`src/rtl/seq_mul_pkg.sv`:
```
// Shared definitions for the digit-serial multiply-accumulate block:
// FSM state encoding and the digit-count helper.
package seq_mul_pkg;

    typedef enum logic [1:0] {
        IDLE = 2'd0,
        RUN  = 2'd1,
        DONE = 2'd2
    } state_t;

    function automatic int calc_k(input int width, input int digit);
        return width / digit;
    endfunction

endpackage

```
`src/rtl/mul_digit.sv`:
```
// Combinational DIGIT x DIGIT unsigned multiplier producing one partial product.
module mul_digit #(
    parameter int DIGIT = 2
) (
    input  logic [DIGIT-1:0]   a,
    input  logic [DIGIT-1:0]   b,
    output logic [2*DIGIT-1:0] p
);

    assign p = (2*DIGIT)'(a) * (2*DIGIT)'(b);

endmodule

```
`src/rtl/seq_mul_acc.sv`:
```
// Digit-serial unsigned multiply-accumulate: one DIGIT x DIGIT partial product
// per cycle for K*K cycles, added into a 2*WIDTH accumulator with carry-out tracking.
module seq_mul_acc
    import seq_mul_pkg::*;
#(
    parameter int WIDTH = 8,
    parameter int DIGIT = 2
) (
    input  logic               clk,
    input  logic               rst,
    input  logic               start,
    input  logic               acc_mode,
    input  logic [WIDTH-1:0]   a,
    input  logic [WIDTH-1:0]   b,
    output logic               busy,
    output logic               done,
    output logic [2*WIDTH-1:0] out,
    output logic               ovf
);

    localparam int K     = calc_k(WIDTH, DIGIT);
    localparam int IDX_W = (K > 1) ? $clog2(K) : 1;
    localparam int PW    = 2 * WIDTH;
    localparam logic [IDX_W-1:0] LAST = IDX_W'(K - 1);

    state_t              r_state;
    state_t              w_next;
    logic [WIDTH-1:0]    r_a;
    logic [WIDTH-1:0]    r_b;
    logic [IDX_W-1:0]    r_i;
    logic [IDX_W-1:0]    r_j;
    logic [PW-1:0]       r_out;
    logic                r_ovf;
    logic                r_busy;
    logic                r_done;
    logic                w_busy_nxt;
    logic                w_done_nxt;
    logic                w_accept;
    logic                w_last;
    logic [DIGIT-1:0]    w_a_dig;
    logic [DIGIT-1:0]    w_b_dig;
    logic [2*DIGIT-1:0]  w_prod;
    logic [31:0]         w_shamt;
    logic [PW-1:0]       w_term;
    logic [PW:0]         w_sum;

    assign w_accept = start && ((r_state == IDLE) || (r_state == DONE));
    assign w_last   = (r_i == LAST) && (r_j == LAST);

    // j walks the multiplicand digits, i the multiplier digits
    assign w_a_dig  = r_a[int'(r_j) * DIGIT +: DIGIT];
    assign w_b_dig  = r_b[int'(r_i) * DIGIT +: DIGIT];

    mul_digit #(
        .DIGIT (DIGIT)
    ) u_mul_digit (
        .a (w_a_dig),
        .b (w_b_dig),
        .p (w_prod)
    );

    // Sum is one bit wider than the accumulator so the carry-out is visible
    assign w_shamt = 32'(DIGIT) * (32'(r_i) + 32'(r_j));
    assign w_term  = PW'(w_prod) << w_shamt;
    assign w_sum   = {1'b0, r_out} + {1'b0, w_term};

    // State register
    always_ff @(posedge clk or negedge rst) begin
        if (!rst) begin
            r_state <= IDLE;
        end else begin
            r_state <= w_next;
        end
    end

    // Next-state decode
    always_comb begin
        w_next = r_state;
        case (r_state)
            IDLE: begin
                if (start) w_next = RUN;
                else       w_next = IDLE;
            end
            RUN: begin
                if (w_last) w_next = DONE;
                else        w_next = RUN;
            end
            DONE: begin
                if (start) w_next = RUN;
                else       w_next = IDLE;
            end
            default: w_next = IDLE;
        endcase
    end

    // Status decode from the upcoming state so busy/done can be registered
    always_comb begin
        w_busy_nxt = 1'b0;
        w_done_nxt = 1'b0;
        case (w_next)
            RUN:     w_busy_nxt = 1'b1;
            DONE:    w_done_nxt = 1'b1;
            default: begin
                w_busy_nxt = 1'b0;
                w_done_nxt = 1'b0;
            end
        endcase
    end

    // Registered status outputs
    always_ff @(posedge clk or negedge rst) begin
        if (!rst) begin
            r_busy <= 1'b0;
            r_done <= 1'b0;
        end else begin
            r_busy <= w_busy_nxt;
            r_done <= w_done_nxt;
        end
    end

    // Operand latch, digit indices and accumulator
    always_ff @(posedge clk or negedge rst) begin
        if (!rst) begin
            r_a   <= {WIDTH{1'b0}};
            r_b   <= {WIDTH{1'b0}};
            r_i   <= {IDX_W{1'b0}};
            r_j   <= {IDX_W{1'b0}};
            r_out <= {PW{1'b0}};
            r_ovf <= 1'b0;
        end else if (w_accept) begin
            r_a   <= a;
            r_b   <= b;
            r_i   <= {IDX_W{1'b0}};
            r_j   <= {IDX_W{1'b0}};
            r_ovf <= 1'b0;
            if (!acc_mode) begin
                r_out <= {PW{1'b0}};
            end
        end else if (r_state == RUN) begin
            r_out <= w_sum[PW-1:0];
            r_ovf <= r_ovf | w_sum[PW];
            if (w_last) begin
                r_i <= {IDX_W{1'b0}};
                r_j <= {IDX_W{1'b0}};
            end else if (r_j == LAST) begin
                r_j <= {IDX_W{1'b0}};
                r_i <= r_i + IDX_W'(1);
            end else begin
                r_j <= r_j + IDX_W'(1);
            end
        end
    end

    assign busy = r_busy;
    assign done = r_done;
    assign out  = r_out;
    assign ovf  = r_ovf;

endmodule

```
`config.mk`:
```
export PLATFORM = asap7
export DESIGN_NAME = seq_mul_acc
export DESIGN_NICKNAME = d
export VERILOG_FILES = /design/src/rtl/seq_mul_pkg.sv /design/src/rtl/mul_digit.sv /design/src/rtl/seq_mul_acc.sv
export SDC_FILE = /design/constraint.sdc
export NUM_CORES = 1
export LEC_CHECK = 0
export ABC_AREA = 1
export CAP_MARGIN = 20
export CORE_ASPECT_RATIO = 1.25
export CORE_UTILIZATION = 35
export CORNER = WC
export DETAILED_ROUTE_END_ITERATION = 8
export DONT_BUFFER_PORTS = 1
export HOLD_SLACK_MARGIN = 6.0
export PLACE_DENSITY = 0.58
export REMOVE_ABC_BUFFERS = 1
export SLEW_MARGIN = 20
export SYNTH_ARGS = -nofsm -noshare
export SYNTH_HDL_FRONTEND = slang
export SYNTH_HIERARCHICAL = 1
export SYNTH_MINIMUM_KEEP_SIZE = 0
export SYNTH_SLANG_ARGS = --single-unit
```
`constraint.sdc`:
```
# times in ps, capacitances in fF
create_clock -name clk -period 1820 [get_ports clk]
set_input_delay 91 -clock clk [delete_from_list [all_inputs] [get_ports clk]]
set_output_delay 91 -clock clk [all_outputs]
set_load 1 [all_outputs]
```
==> results of run 1 <==
## cell usage in the layout (no fill, tap or decap), types with 5 or more instances in the layout
cell type	instances
TIEHIx1	39
OAI21x1	38
BUFx2	21
NAND2x2	6
NOR2x2	7
AOI21x1	31
BUFx4	5
XOR2x2	13
NOR2x1	47
INVx2	7
AO21x1	39
DFFASRHQNx1	39
AND2x2	16
NAND2x1	43
INVx1	52
## registers in the layout (all words and copies together), names as in the netlist
signal / cells
out: 16
r_b: 8
r_a: 8
r_i: 2
busy: 1
ovf: 1
r_j: 2
done: 1
## layer usage
metal | part of all wire [%] | global-route usage [%] | up-vias
M7 | 0 | 0 | -
M6 | 0 | 0 | 0
M5 | 2.8 | 1.36 | 0
M4 | 5.3 | 1.79 | 25
M3 | 56 | 14.8 | 109
M2 | 36 | 13.1 | 1798
M1 | - | - | 1292
## through the flow
step / cell area, um2 / utilization (%) / std cells
after global routing: 54.4 / 40.0 / 538
after floorplan: 49.0 / - / 412
after global placement: 52.1 / 38.4 / 512
after detailed placement: 52.1 / 38.4 / 512
final: 54.4 / 40.0 / 538
after CTS: 53.9 / 39.7 / 531
## worst max path at each step
stage / start / to / slack, ps / cells past startpoint
after floorplan: r_j[0] / out[15] / 947 / 14
after global placement: r_j[0] / out[15] / 893 / 14
after detailed placement: r_j[0] / out[15] / 867 / 14
after CTS: r_j[0] / out[10] / 865 / 14
after global routing: r_j[0] / out[10] / 830 / 14
final: r_j[0] / out[10] / 863 / 14
## critical path: stages, from the launching register on
cell	delay, ps
DFFASRHQNx1	166
NOR2x2	72
FAx1	227
INVx1	92
NOR2x1	41
INVx1	46
NOR2x1	30
NOR2x1	30
XOR2x2	53
NOR2x1	35
NAND2x1	23
AOI21x1	31
NOR2x1	27
XNOR2x1	34
OAI21x1	18
## logic make-up after synthesis
logic type      count (synthesis)  share of synthesized area, %
compound gates                119                          26.7
other cells                     1                        0.0902
fa+ha+maj                       3                          1.11
flops                          39                          30.5
buf+inv                        72                          7.94
simple gates                  134                          27.3
xor+xnor                       19                          6.37
## synthesized netlist by cell type (all sizes together), types with 2 or more instances
master	number	share of area, %
XOR2	14	4.7
AOI211	2	0.72
AND2	18	3.5
FA	2	0.84
AND3	4	0.72
XNOR2	5	1.7
NOR2	54	11
OAI22	3	0.90
NAND3	4	1.6
BUF	13	2.4
OAI21	38	9.1
NAND2	49	9.6
AO32	4	0.96
AOI21	31	7.5
AO21	39	7.0
DFFASRHQN	39	30
INV	59	5.5
OR2	2	0.36
NOR3	3	0.99
## final cells by class
class                           count  area (um2)  area share [%]
Multi-Input combinational cell    275        29.8            54.9
Sequential cell                    39        14.8            27.2
Inverter                           59        2.68            4.93
Timing Repair Buffer               22        1.68            3.08
Tap cell                           96        2.80            5.15
Tie cell                           39        1.71            3.14
Clock buffer                        6       0.714            1.31
Clock inverter                      2       0.175           0.322
==> reports/results.txt, run 1 <==
WHS - 18.0 ps
HPWL Detailed - 789 um
vias in the first global route - 3145
Critical Path RT - 1874 ps
root buffer cell - BUFx4
Via Count - 3224
Post-CTS Setup Bufs - 0
Overflow after GRT - 0
async set-reset flop share out of synthesis - 100%
Die Wd - 12.5 um
Reg-to-Reg End - out[10]
Diodes inserted - 0
critical path fanouts, max - 11
TNS Setup - 0 ps
share of cells above drive strength 1 - 20.4%
Fin Clk Skew - 6.12 ps
Total GRT Usage - 6.48%
drt total wl - 967 um
drc violations - 0
RePlAce Congestion - 0.578
port buffer count - 0
Starting DRT DRC Count - 54
Clock transition at path regs - 39 ps
first-pass GRT wire length - 1560 um
largest net degree at the start of global routing - 40
Die Ht - 15.2 um
post-synth cell types - 33
M3 wire length - 540 um
vias per inst - 5.99
fill count - 714
reg2reg setup slack - 863 ps
WL M2 - 348 um
buffer depth of the longest clock path - 2
Initial Utilization - 35.7%
die area - 190 um2
synthesized instance count - 387
crit start category - register
outcome - finished, final reports clean
H-tree depth - 2
Fin. Hold Viols - 0
final-stage net count - 463
worst hold-check path type - in2async
Synth Cell Area - 48.5 um2
Setup crit end kind - register
ys flop type - DFFASRHQNx1
Final period util - 52.6%
row count - 48
# setup viols final - 0
Slew Viols, Final - 0
R2R Path Start - r_j[0]
Max-Cap Viols - 0
TritonRoute pass-1 iters - 3
Top Ports - 39
clk sinks - 39
final worst setup slack - 863 ps
synthesis-stage register bit count - 39
CTS tree - built
R2R depth - 14
Routed Antenna Nets - 0
Post-Syn Area per Cell - 0.125 um2
area delta synth->final - 12.1%
later-pin clock latency in the skew report - 83 ps
critical path class - reg2reg
routed len/inst - 1.80 um
Core Box Area - 136 um2
CTS buffer count - 5
CTS Hold Bufs - 11
fmax - 1050 MHz
WL M4 - 51 um
RSZ-0062 raised after global routing - no
DP Worst Slack - 867 ps
Critical Path AT - 1011 ps
Slew headroom - 28.3%
yosys warns - 33
sequential share of the synthesized area - 30.5%
Slew @ Worst Pin - 229 ps
crit path time final - 957 ps
Power of run 1 is left out: the tool's default activity adds up to more than one toggle a clock period on the data nets, which glitch-free logic cannot reach.
==> inputs of run 2 (changes only) <==
--- a/config.mk
+++ b/config.mk
@@ -13,7 +13,7 @@
 export DETAILED_ROUTE_END_ITERATION = 8
 export DONT_BUFFER_PORTS = 1
 export HOLD_SLACK_MARGIN = 6.0
-export PLACE_DENSITY = 0.58
+export PLACE_DENSITY = 0.6
 export REMOVE_ABC_BUFFERS = 1
 export SLEW_MARGIN = 20
 export SYNTH_ARGS = -nofsm -noshare
==> constraint.sdc (replaced) <==
# times in ps, capacitances in fF
create_clock -name clk -period 870 [get_ports clk]
set_input_delay 43.5 -clock clk [delete_from_list [all_inputs] [get_ports clk]]
set_output_delay 43.5 -clock clk [all_outputs]
set_load 1 [all_outputs]
==> run 2 against run 1 <==
  * Sequential share of layout area fell by 0.98 points
  * First-iteration DRC count fell by 13%
  * Clock skew decreased by 0.30 ps
  * Worst hold slack worse by 7.1 ps
  * Wire length is 2.9% higher
  * Worst setup slack lost 790 ps
  * Final area grew 3.7%
  * Critical endpoint is now out[15]
  * Largest cell class unchanged
==> reports/results.txt, run 2 (synthesis results as in run 1) <==
CP max stage delay - 185 ps (was 227 ps)
TritonRoute pass-1 iters - 3 (unchanged)
die area - 190 um2 (unchanged)
Post-CTS Setup Bufs - 0 (unchanged)
largest net degree at the start of global routing - 40 (unchanged)
Routed Antenna Nets - 0 (unchanged)
Largest register FFs - 16 (unchanged)
Diodes inserted - 0 (unchanged)
most used cell, CP - NOR2x1 (unchanged)
critical path fanouts, max - 5 (was 11)
root buffer cell - BUFx4 (unchanged)
Die Wd - 12.5 um (unchanged)
TNS Setup - 0 ps (unchanged)
worst hold-check path type - in2reg (was in2async)
CTS tree - built (unchanged)
RSZ-0062 raised after global routing - no (unchanged)
share of cells above drive strength 1 - 24.9% (was 20.4%)
vias per inst - 5.99 (about the same)
RePlAce Congestion - 0.570 (was 0.578)
most common cell after layout, fill and taps aside - INVx1 (unchanged)
vias in the first global route - 3365 (was 3145)
area of the multi-input gates - 29.8 um2 (unchanged)
drc violations - 0 (unchanged)
WL M4 - 59 um (was 51 um)
crit start category - register (unchanged)
outcome - finished, final reports clean (unchanged)
# setup viols final - 0 (unchanged)
commonest non-fill, non-tap cells in the layout - INVx1 (52), NOR2x1 (47), BUFx2 (47) (was INVx1 (52), NOR2x1 (47), NAND2x1 (43))
Slew Viols, Final - 0 (unchanged)
first-pass GRT wire length - 1610 um (was 1560 um)
Die Ht - 15.2 um (unchanged)
final worst setup slack - 73.3 ps (was 863 ps)
Overflow after GRT - 0 (unchanged)
row count - 48 (unchanged)
area delta synth->final - 16.3% (was 12.1%)
later-pin clock latency in the skew report - 83 ps (about the same)
routed len/inst - 1.76 um (was 1.80 um)
Slew @ Worst Pin - 232 ps (was 229 ps)
H-tree depth - 2 (unchanged)
Setup crit end kind - register (unchanged)
DP Worst Slack - 71.0 ps (was 867 ps)
Max-Cap Viols - 0 (unchanged)
Top Ports - 39 (unchanged)
critical path class - reg2reg (unchanged)
Critical Path RT - 928 ps (was 1874 ps)
crit path time final - 797 ps (was 957 ps)
CTS buffer count - 5 (unchanged)
Clock transition at path regs - 39 ps (about the same)
port buffer count - 0 (unchanged)
Fin. Hold Viols - 0 (unchanged)
Final period util - 91.6% (was 52.6%)
final-stage net count - 490 (was 463)
critical path's slowest cell - FAx1 (unchanged)
drt total wl - 995 um (was 967 um)
Total GRT Usage - 6.75% (was 6.48%)
Core Box Area - 136 um2 (unchanged)
Slew headroom - 27.5% (was 28.3%)
fill count - 715 (was 714)
Via Count - 3386 (was 3224)
M3 wire length - 565 um (was 540 um)
HPWL Detailed - 800 um (was 789 um)
Critical Path AT - 854 ps (was 1011 ps)
register area - 14.8 um2 (unchanged)
Fin Clk Skew - 5.82 ps (was 6.12 ps)
fmax - 1260 MHz (was 1050 MHz)
Starting DRT DRC Count - 47 (was 54)
buffer depth of the longest clock path - 2 (unchanged)
clk sinks - 39 (unchanged)
WL M2 - 342 um (was 348 um)
worst path cell trace - INVx1, FAx1, INVx1, NOR2x1, INVx1, NOR2x1, NOR2x1, XOR2x2, NOR2x1, AND2x2, AND2x2, AOI21x1, AND2x2, OAI21x1 (was NOR2x2, FAx1, INVx1, NOR2x1, INVx1, NOR2x1, NOR2x1, XOR2x2, NOR2x1, NAND2x1, AOI21x1, NOR2x1, XNOR2x1, OAI21x1)
Initial Utilization - 35.7% (unchanged)
==> run 2: area by class of cell <==
class	instances	area share [%]
Clock inverter	2	0.336
Timing Repair Buffer	49	6.59
Multi-Input combinational cell	275	52.9
Tie cell	39	3.02
Inverter	59	4.76
Clock buffer	6	1.22
Tap cell	96	4.96
Sequential cell	39	26.2
==> run 2: critical path: cells and delay by family, from the launching register on <==
family / cells / cell delay [ps]
AOI/OAI and AO/OA: 2 / 34
xor gates and xnor gates: 1 / 54
adders and majority gates: 1 / 185
buffers and inverters: 3 / 168
DFF: 1 / 97
and+or+nand+nor: 7 / 233
==> run 2: timing repair <==
action	in CTS	in global routing
hold endpoints to repair	56	0
hold buffers	38	0
endpoints found under the setup margin	0	0
==> run 2: per-stage QoR <==
| step | hold WS (ps) | cell area (um2) | utilization [%] | instances |
|---|---|---|---|---|
| final | 10.9 | 56.4 | 41.5 | 565 |
| after global routing | 7.07 | 56.4 | 41.5 | 565 |
| after CTS | 8.84 | 56.4 | 41.5 | 565 |
| after detailed placement | 16.5 | 52.6 | 38.7 | 519 |
| after global placement | 16.6 | 52.6 | 38.7 | 519 |
| after floorplan | 15.3 | 49.0 | - | 412 |
==> run 2: layer usage <==
layer / track usage [%] / vias up / share of wire, %
M3: 15.9 / 141 / 57
M7: 0 / - / 0
M1: - / 1347 / -
M6: 0 / 0 / 0
M2: 13.4 / 1871 / 34
M4: 1.59 / 27 / 5.9
M5: 1.42 / 0 / 2.7
==> run 2: path summary, 6_finish.rpt <==
kind	startpoint	to	slack, ps	cells past startpoint
max	r_i[1]	out[15]	73	14
min	a[6]	r_a[6]	11	3
max reg2reg	r_i[1]	out[15]	73	14
min reg2reg	out[1]	out[1]	85	1
max in group asynchronous	rst	out[0]	802	4
min in group asynchronous	rst	out[11]	20	4
Power of run 2 is left out for the same reason.
==> inputs of run 3 (changes only) <==
--- a/config.mk
+++ b/config.mk
@@ -5,7 +5,6 @@
 export SDC_FILE = /design/constraint.sdc
 export NUM_CORES = 1
 export LEC_CHECK = 0
-export ABC_AREA = 1
 export CAP_MARGIN = 20
 export CORE_ASPECT_RATIO = 1.25
 export CORE_UTILIZATION = 35
==> run 3 against run 2 <==
  * Die area about the same
  * Cell count increased by 3.0%
  * Global-route usage increased by 0.15 points
  * Utilization increased by 1.3 points
==> reports/results.txt, run 3 <==
Via Count - 3794 (was 3386)
Design Area, Final - 58.1 um2 (was 56.4 um2)
drc violations - 0 (unchanged)
critical path depth - 17 (was 14)
Starting DRT DRC Count - 75 (was 47)
TritonRoute pass-1 iters - 4 (was 3)
# setup viols final - 0 (unchanged)
H-tree depth - 2 (unchanged)
commonest non-fill, non-tap cells in the layout - BUFx2 (68), AO21x1 (54), INVx1 (43) (was INVx1 (52), NOR2x1 (47), BUFx2 (47))
Critical Path AT - 913 ps (was 854 ps)
Pleak - 603 nW
Total GRT Usage - 6.90% (was 6.75%)
Initial Utilization - 35.7% (about the same)
most used cell, CP - AO21x1 (was NOR2x1)
Clock transition at path regs - 44 ps (was 39 ps)
Peak VDD IR - 1.72 mV
later-pin clock latency in the skew report - 85 ps (was 83 ps)
RSZ-0062 raised after global routing - yes (was no)
DP Cell Count - 516 (was 519)
drt total wl - 1060 um (was 995 um)
synthesized instance count - 383 (was 387)
Die Ht - 15.2 um (about the same)
HPWL Detailed - 782 um (was 800 um)
area fraction of the dominant cell type after synthesis - 30.5% (about the same)
share of cells above drive strength 1 - 34.4% (was 24.9%)
ys flop type - DFFASRHQNx1 (unchanged)
critical path class - reg2reg (unchanged)
Fin. Hold Viols - 0 (unchanged)
most frequent cell after synthesis - AO21x1 (was INVx1)
Critical Path Sink - out[15] (unchanged)
final-stage net count - 507 (was 490)
Routed Antenna Nets - 0 (unchanged)
CP max stage delay - 101 ps (was 185 ps)
leading area contributor after synthesis - DFFASRHQNx1 (unchanged)
Reg-to-Reg End - out[15] (unchanged)
die area - 190 um2 (about the same)
clk sinks - 39 (unchanged)
commonest cells in the synthesized netlist - AO21x1 (54), INVx1 (44), DFFASRHQNx1 (39) (was INVx1 (52), NOR2x1 (47), NAND2x1 (43))
synthesis-stage register bit count - 39 (unchanged)
critical path fanouts, max - 6 (was 5)
worst hold-check path type - in2reg (unchanged)
row count - 48 (unchanged)
Placed Area - 52.8 um2 (was 52.6 um2)
vias in the first global route - 3577 (was 3365)
Buf/Inv on CP - 2 (was 3)
Setup crit start - r_i[1] (unchanged)
Area contributors post-synth - DFFASRHQNx1 (30%), AO21x1 (9.7%), NAND2x1 (4.7%) (was DFFASRHQNx1 (30%), OAI21x1 (9.1%), NOR2x1 (8.5%))
Die Wd - 12.5 um (about the same)
Critical Path RT - 927 ps (was 928 ps)
crit path time final - 855 ps (was 797 ps)
Diodes inserted - 0 (unchanged)
outcome - finished, final reports clean (unchanged)
Setup crit end kind - register (unchanged)
Fin Clk Skew - 7.18 ps (was 5.82 ps)
Post-Syn Area per Cell - 0.127 um2 (was 0.125 um2)
post-synth cell types - 42 (was 33)
Top delay family on crit path - simple AND/OR/NAND/NOR gates (unchanged)
async set-reset flop share out of synthesis - 100% (unchanged)
R2R depth - 17 (was 14)
Slew Viols, Final - 0 (unchanged)
Synth Cell Area - 48.5 um2 (about the same)
sequential share of the synthesized area - 30.5% (about the same)
largest net degree at the start of global routing - 40 (unchanged)
area delta synth->final - 19.9% (was 16.3%)
first-pass GRT wire length - 1680 um (was 1610 um)
R2R Path Start - r_i[1] (unchanged)
vias per inst - 6.52 (was 5.99)
final cell count without fillers - 582 (was 565)
Top Ports - 39 (unchanged)
yosys warns - 33 (unchanged)
worst path cell trace - BUFx3, NAND2x1, OA211x2, AO21x1, AND2x2, XNOR2x1, BUFx3, AND5x2, AO31x2, AOI21x1, OA22x2, OR5x1, AO21x1, AO21x1, NAND3x1, AND4x1, OR3x1 (was INVx1, FAx1, INVx1, NOR2x1, INVx1, NOR2x1, NOR2x1, XOR2x2, NOR2x1, AND2x2, AND2x2, AOI21x1, AND2x2, OAI21x1)
Core Box Area - 136 um2 (unchanged)
Max-Cap Viols - 0 (unchanged)
PwrDens - 6280 mW/mm2
root buffer cell - BUFx4 (unchanged)
Slew headroom - 56.2% (was 27.5%)
RePlAce Congestion - 0.628 (was 0.570)
CTS tree - built (unchanged)
fmax - 1170 MHz (was 1260 MHz)
routed len/inst - 1.82 um (was 1.76 um)
Overflow after GRT - 0 (unchanged)
reg2reg setup slack - 15 ps (was 73 ps)
crit start category - register (unchanged)
buffer depth of the longest clock path - 2 (unchanged)
CTS buffer count - 5 (unchanged)
Final period util - 98.3% (was 91.6%)
Largest register FFs - 16 (unchanged)
most common cell after layout, fill and taps aside - BUFx2 (was INVx1)
Slew @ Worst Pin - 140 ps (was 232 ps)
critical path's slowest cell - DFFASRHQNx1 (was FAx1)
port buffer count - 0 (unchanged)
==> run 3: cell count changes in the layout (fill, tap and decap cells not counted), sizes merged, moves of 15 or more <==
cell   previous run  this run
AND3              4        25
BUF              55        82
OR3               0        17
AO21             39        54
OAI21            38        11
NAND2            49        26
NOR2             54        17
AOI21            31         5
==> run 3: final cells by class <==
| type | count | area, um2 |
|---|---|---|
| fillers | 728 | 77.6 |
| multi-input cells | 279 | 30.1 |
| flip-flops and latches | 39 | 14.8 |
| repair buffers | 77 | 5.98 |
| well taps | 96 | 2.80 |
| inverters | 44 | 1.94 |
| tie cells | 39 | 1.71 |
| clock buffers | 5 | 0.510 |
| clock inverters | 3 | 0.292 |
==> run 3: what timing repair did <==
item,in CTS,in global routing
pin swaps,1,19
setup buffers,5,8
gates cloned,0,0
hold endpoints to repair,56,7
endpoints found under the setup margin,7,7
hold buffers,38,7
==> run 3: worst min path at each step <==
stage / startpoint / to / slack [ps] / cells after the start
after detailed placement: rst / r_b[4] / 16 / 0
after global placement: rst / r_b[4] / 16 / 0
after global routing: b[1] / r_b[1] / 9 / 3
final: b[1] / r_b[1] / 12 / 3
after floorplan: rst / busy / 15 / 0
after CTS: b[4] / r_b[4] / 6 / 3
==> run 3: cell families after synthesis <==
group / after synthesis / share of synthesized area, %
AOI/OAI and AO/OA: 109 / 24.4
xor gates and xnor gates: 20 / 6.70
adders and majority gates: 10 / 3.01
buffers and inverters: 64 / 7.31
DFF: 39 / 30.5
other: 1 / 0.0902
and+or+nand+nor: 140 / 28.0
==> run 3: layer usage <==
metal	global-route usage, %	vias to the layer above	wire [um]
M1	-	1493	-
M2	13.7	2099	371
M3	15.7	171	583
M4	1.85	31	70
M5	1.85	0	32
M6	0	0	0
M7	0	-	0
==> run 3: where the power goes <==
part	internal (W)	leakage, nW	switching, W
logic	0.000120	502	0.000136
registers	0.0000645	87.5	0.0000171
clock network	0.00000981	13.2	0.0000167
total	0.000194	603	0.000170
==> run 3: stage by stage <==
stage	power (W)	setup slack (ps)	hold slack, ps	utilization, %	TNS, ps
floorplan	0.000280	-157	15.3	-	-1131
detailed placement	0.000318	-21.7	16.4	38.9	-72.0
global placement	0.000315	-2.97	16.5	38.9	-3.41
global route	0.000382	-9.59	8.59	42.8	-17.2
finish	0.000365	14.7	12.0	42.8	0
CTS	0.000358	1.27	6.20	41.9	0
==> run 3: worst min-delay path, stage by stage <==
cell and delay, ps:
BUFx2 24, OA21x2 34, BUFx2 26
No activity file was read; power rests on OpenSTA's default activity.
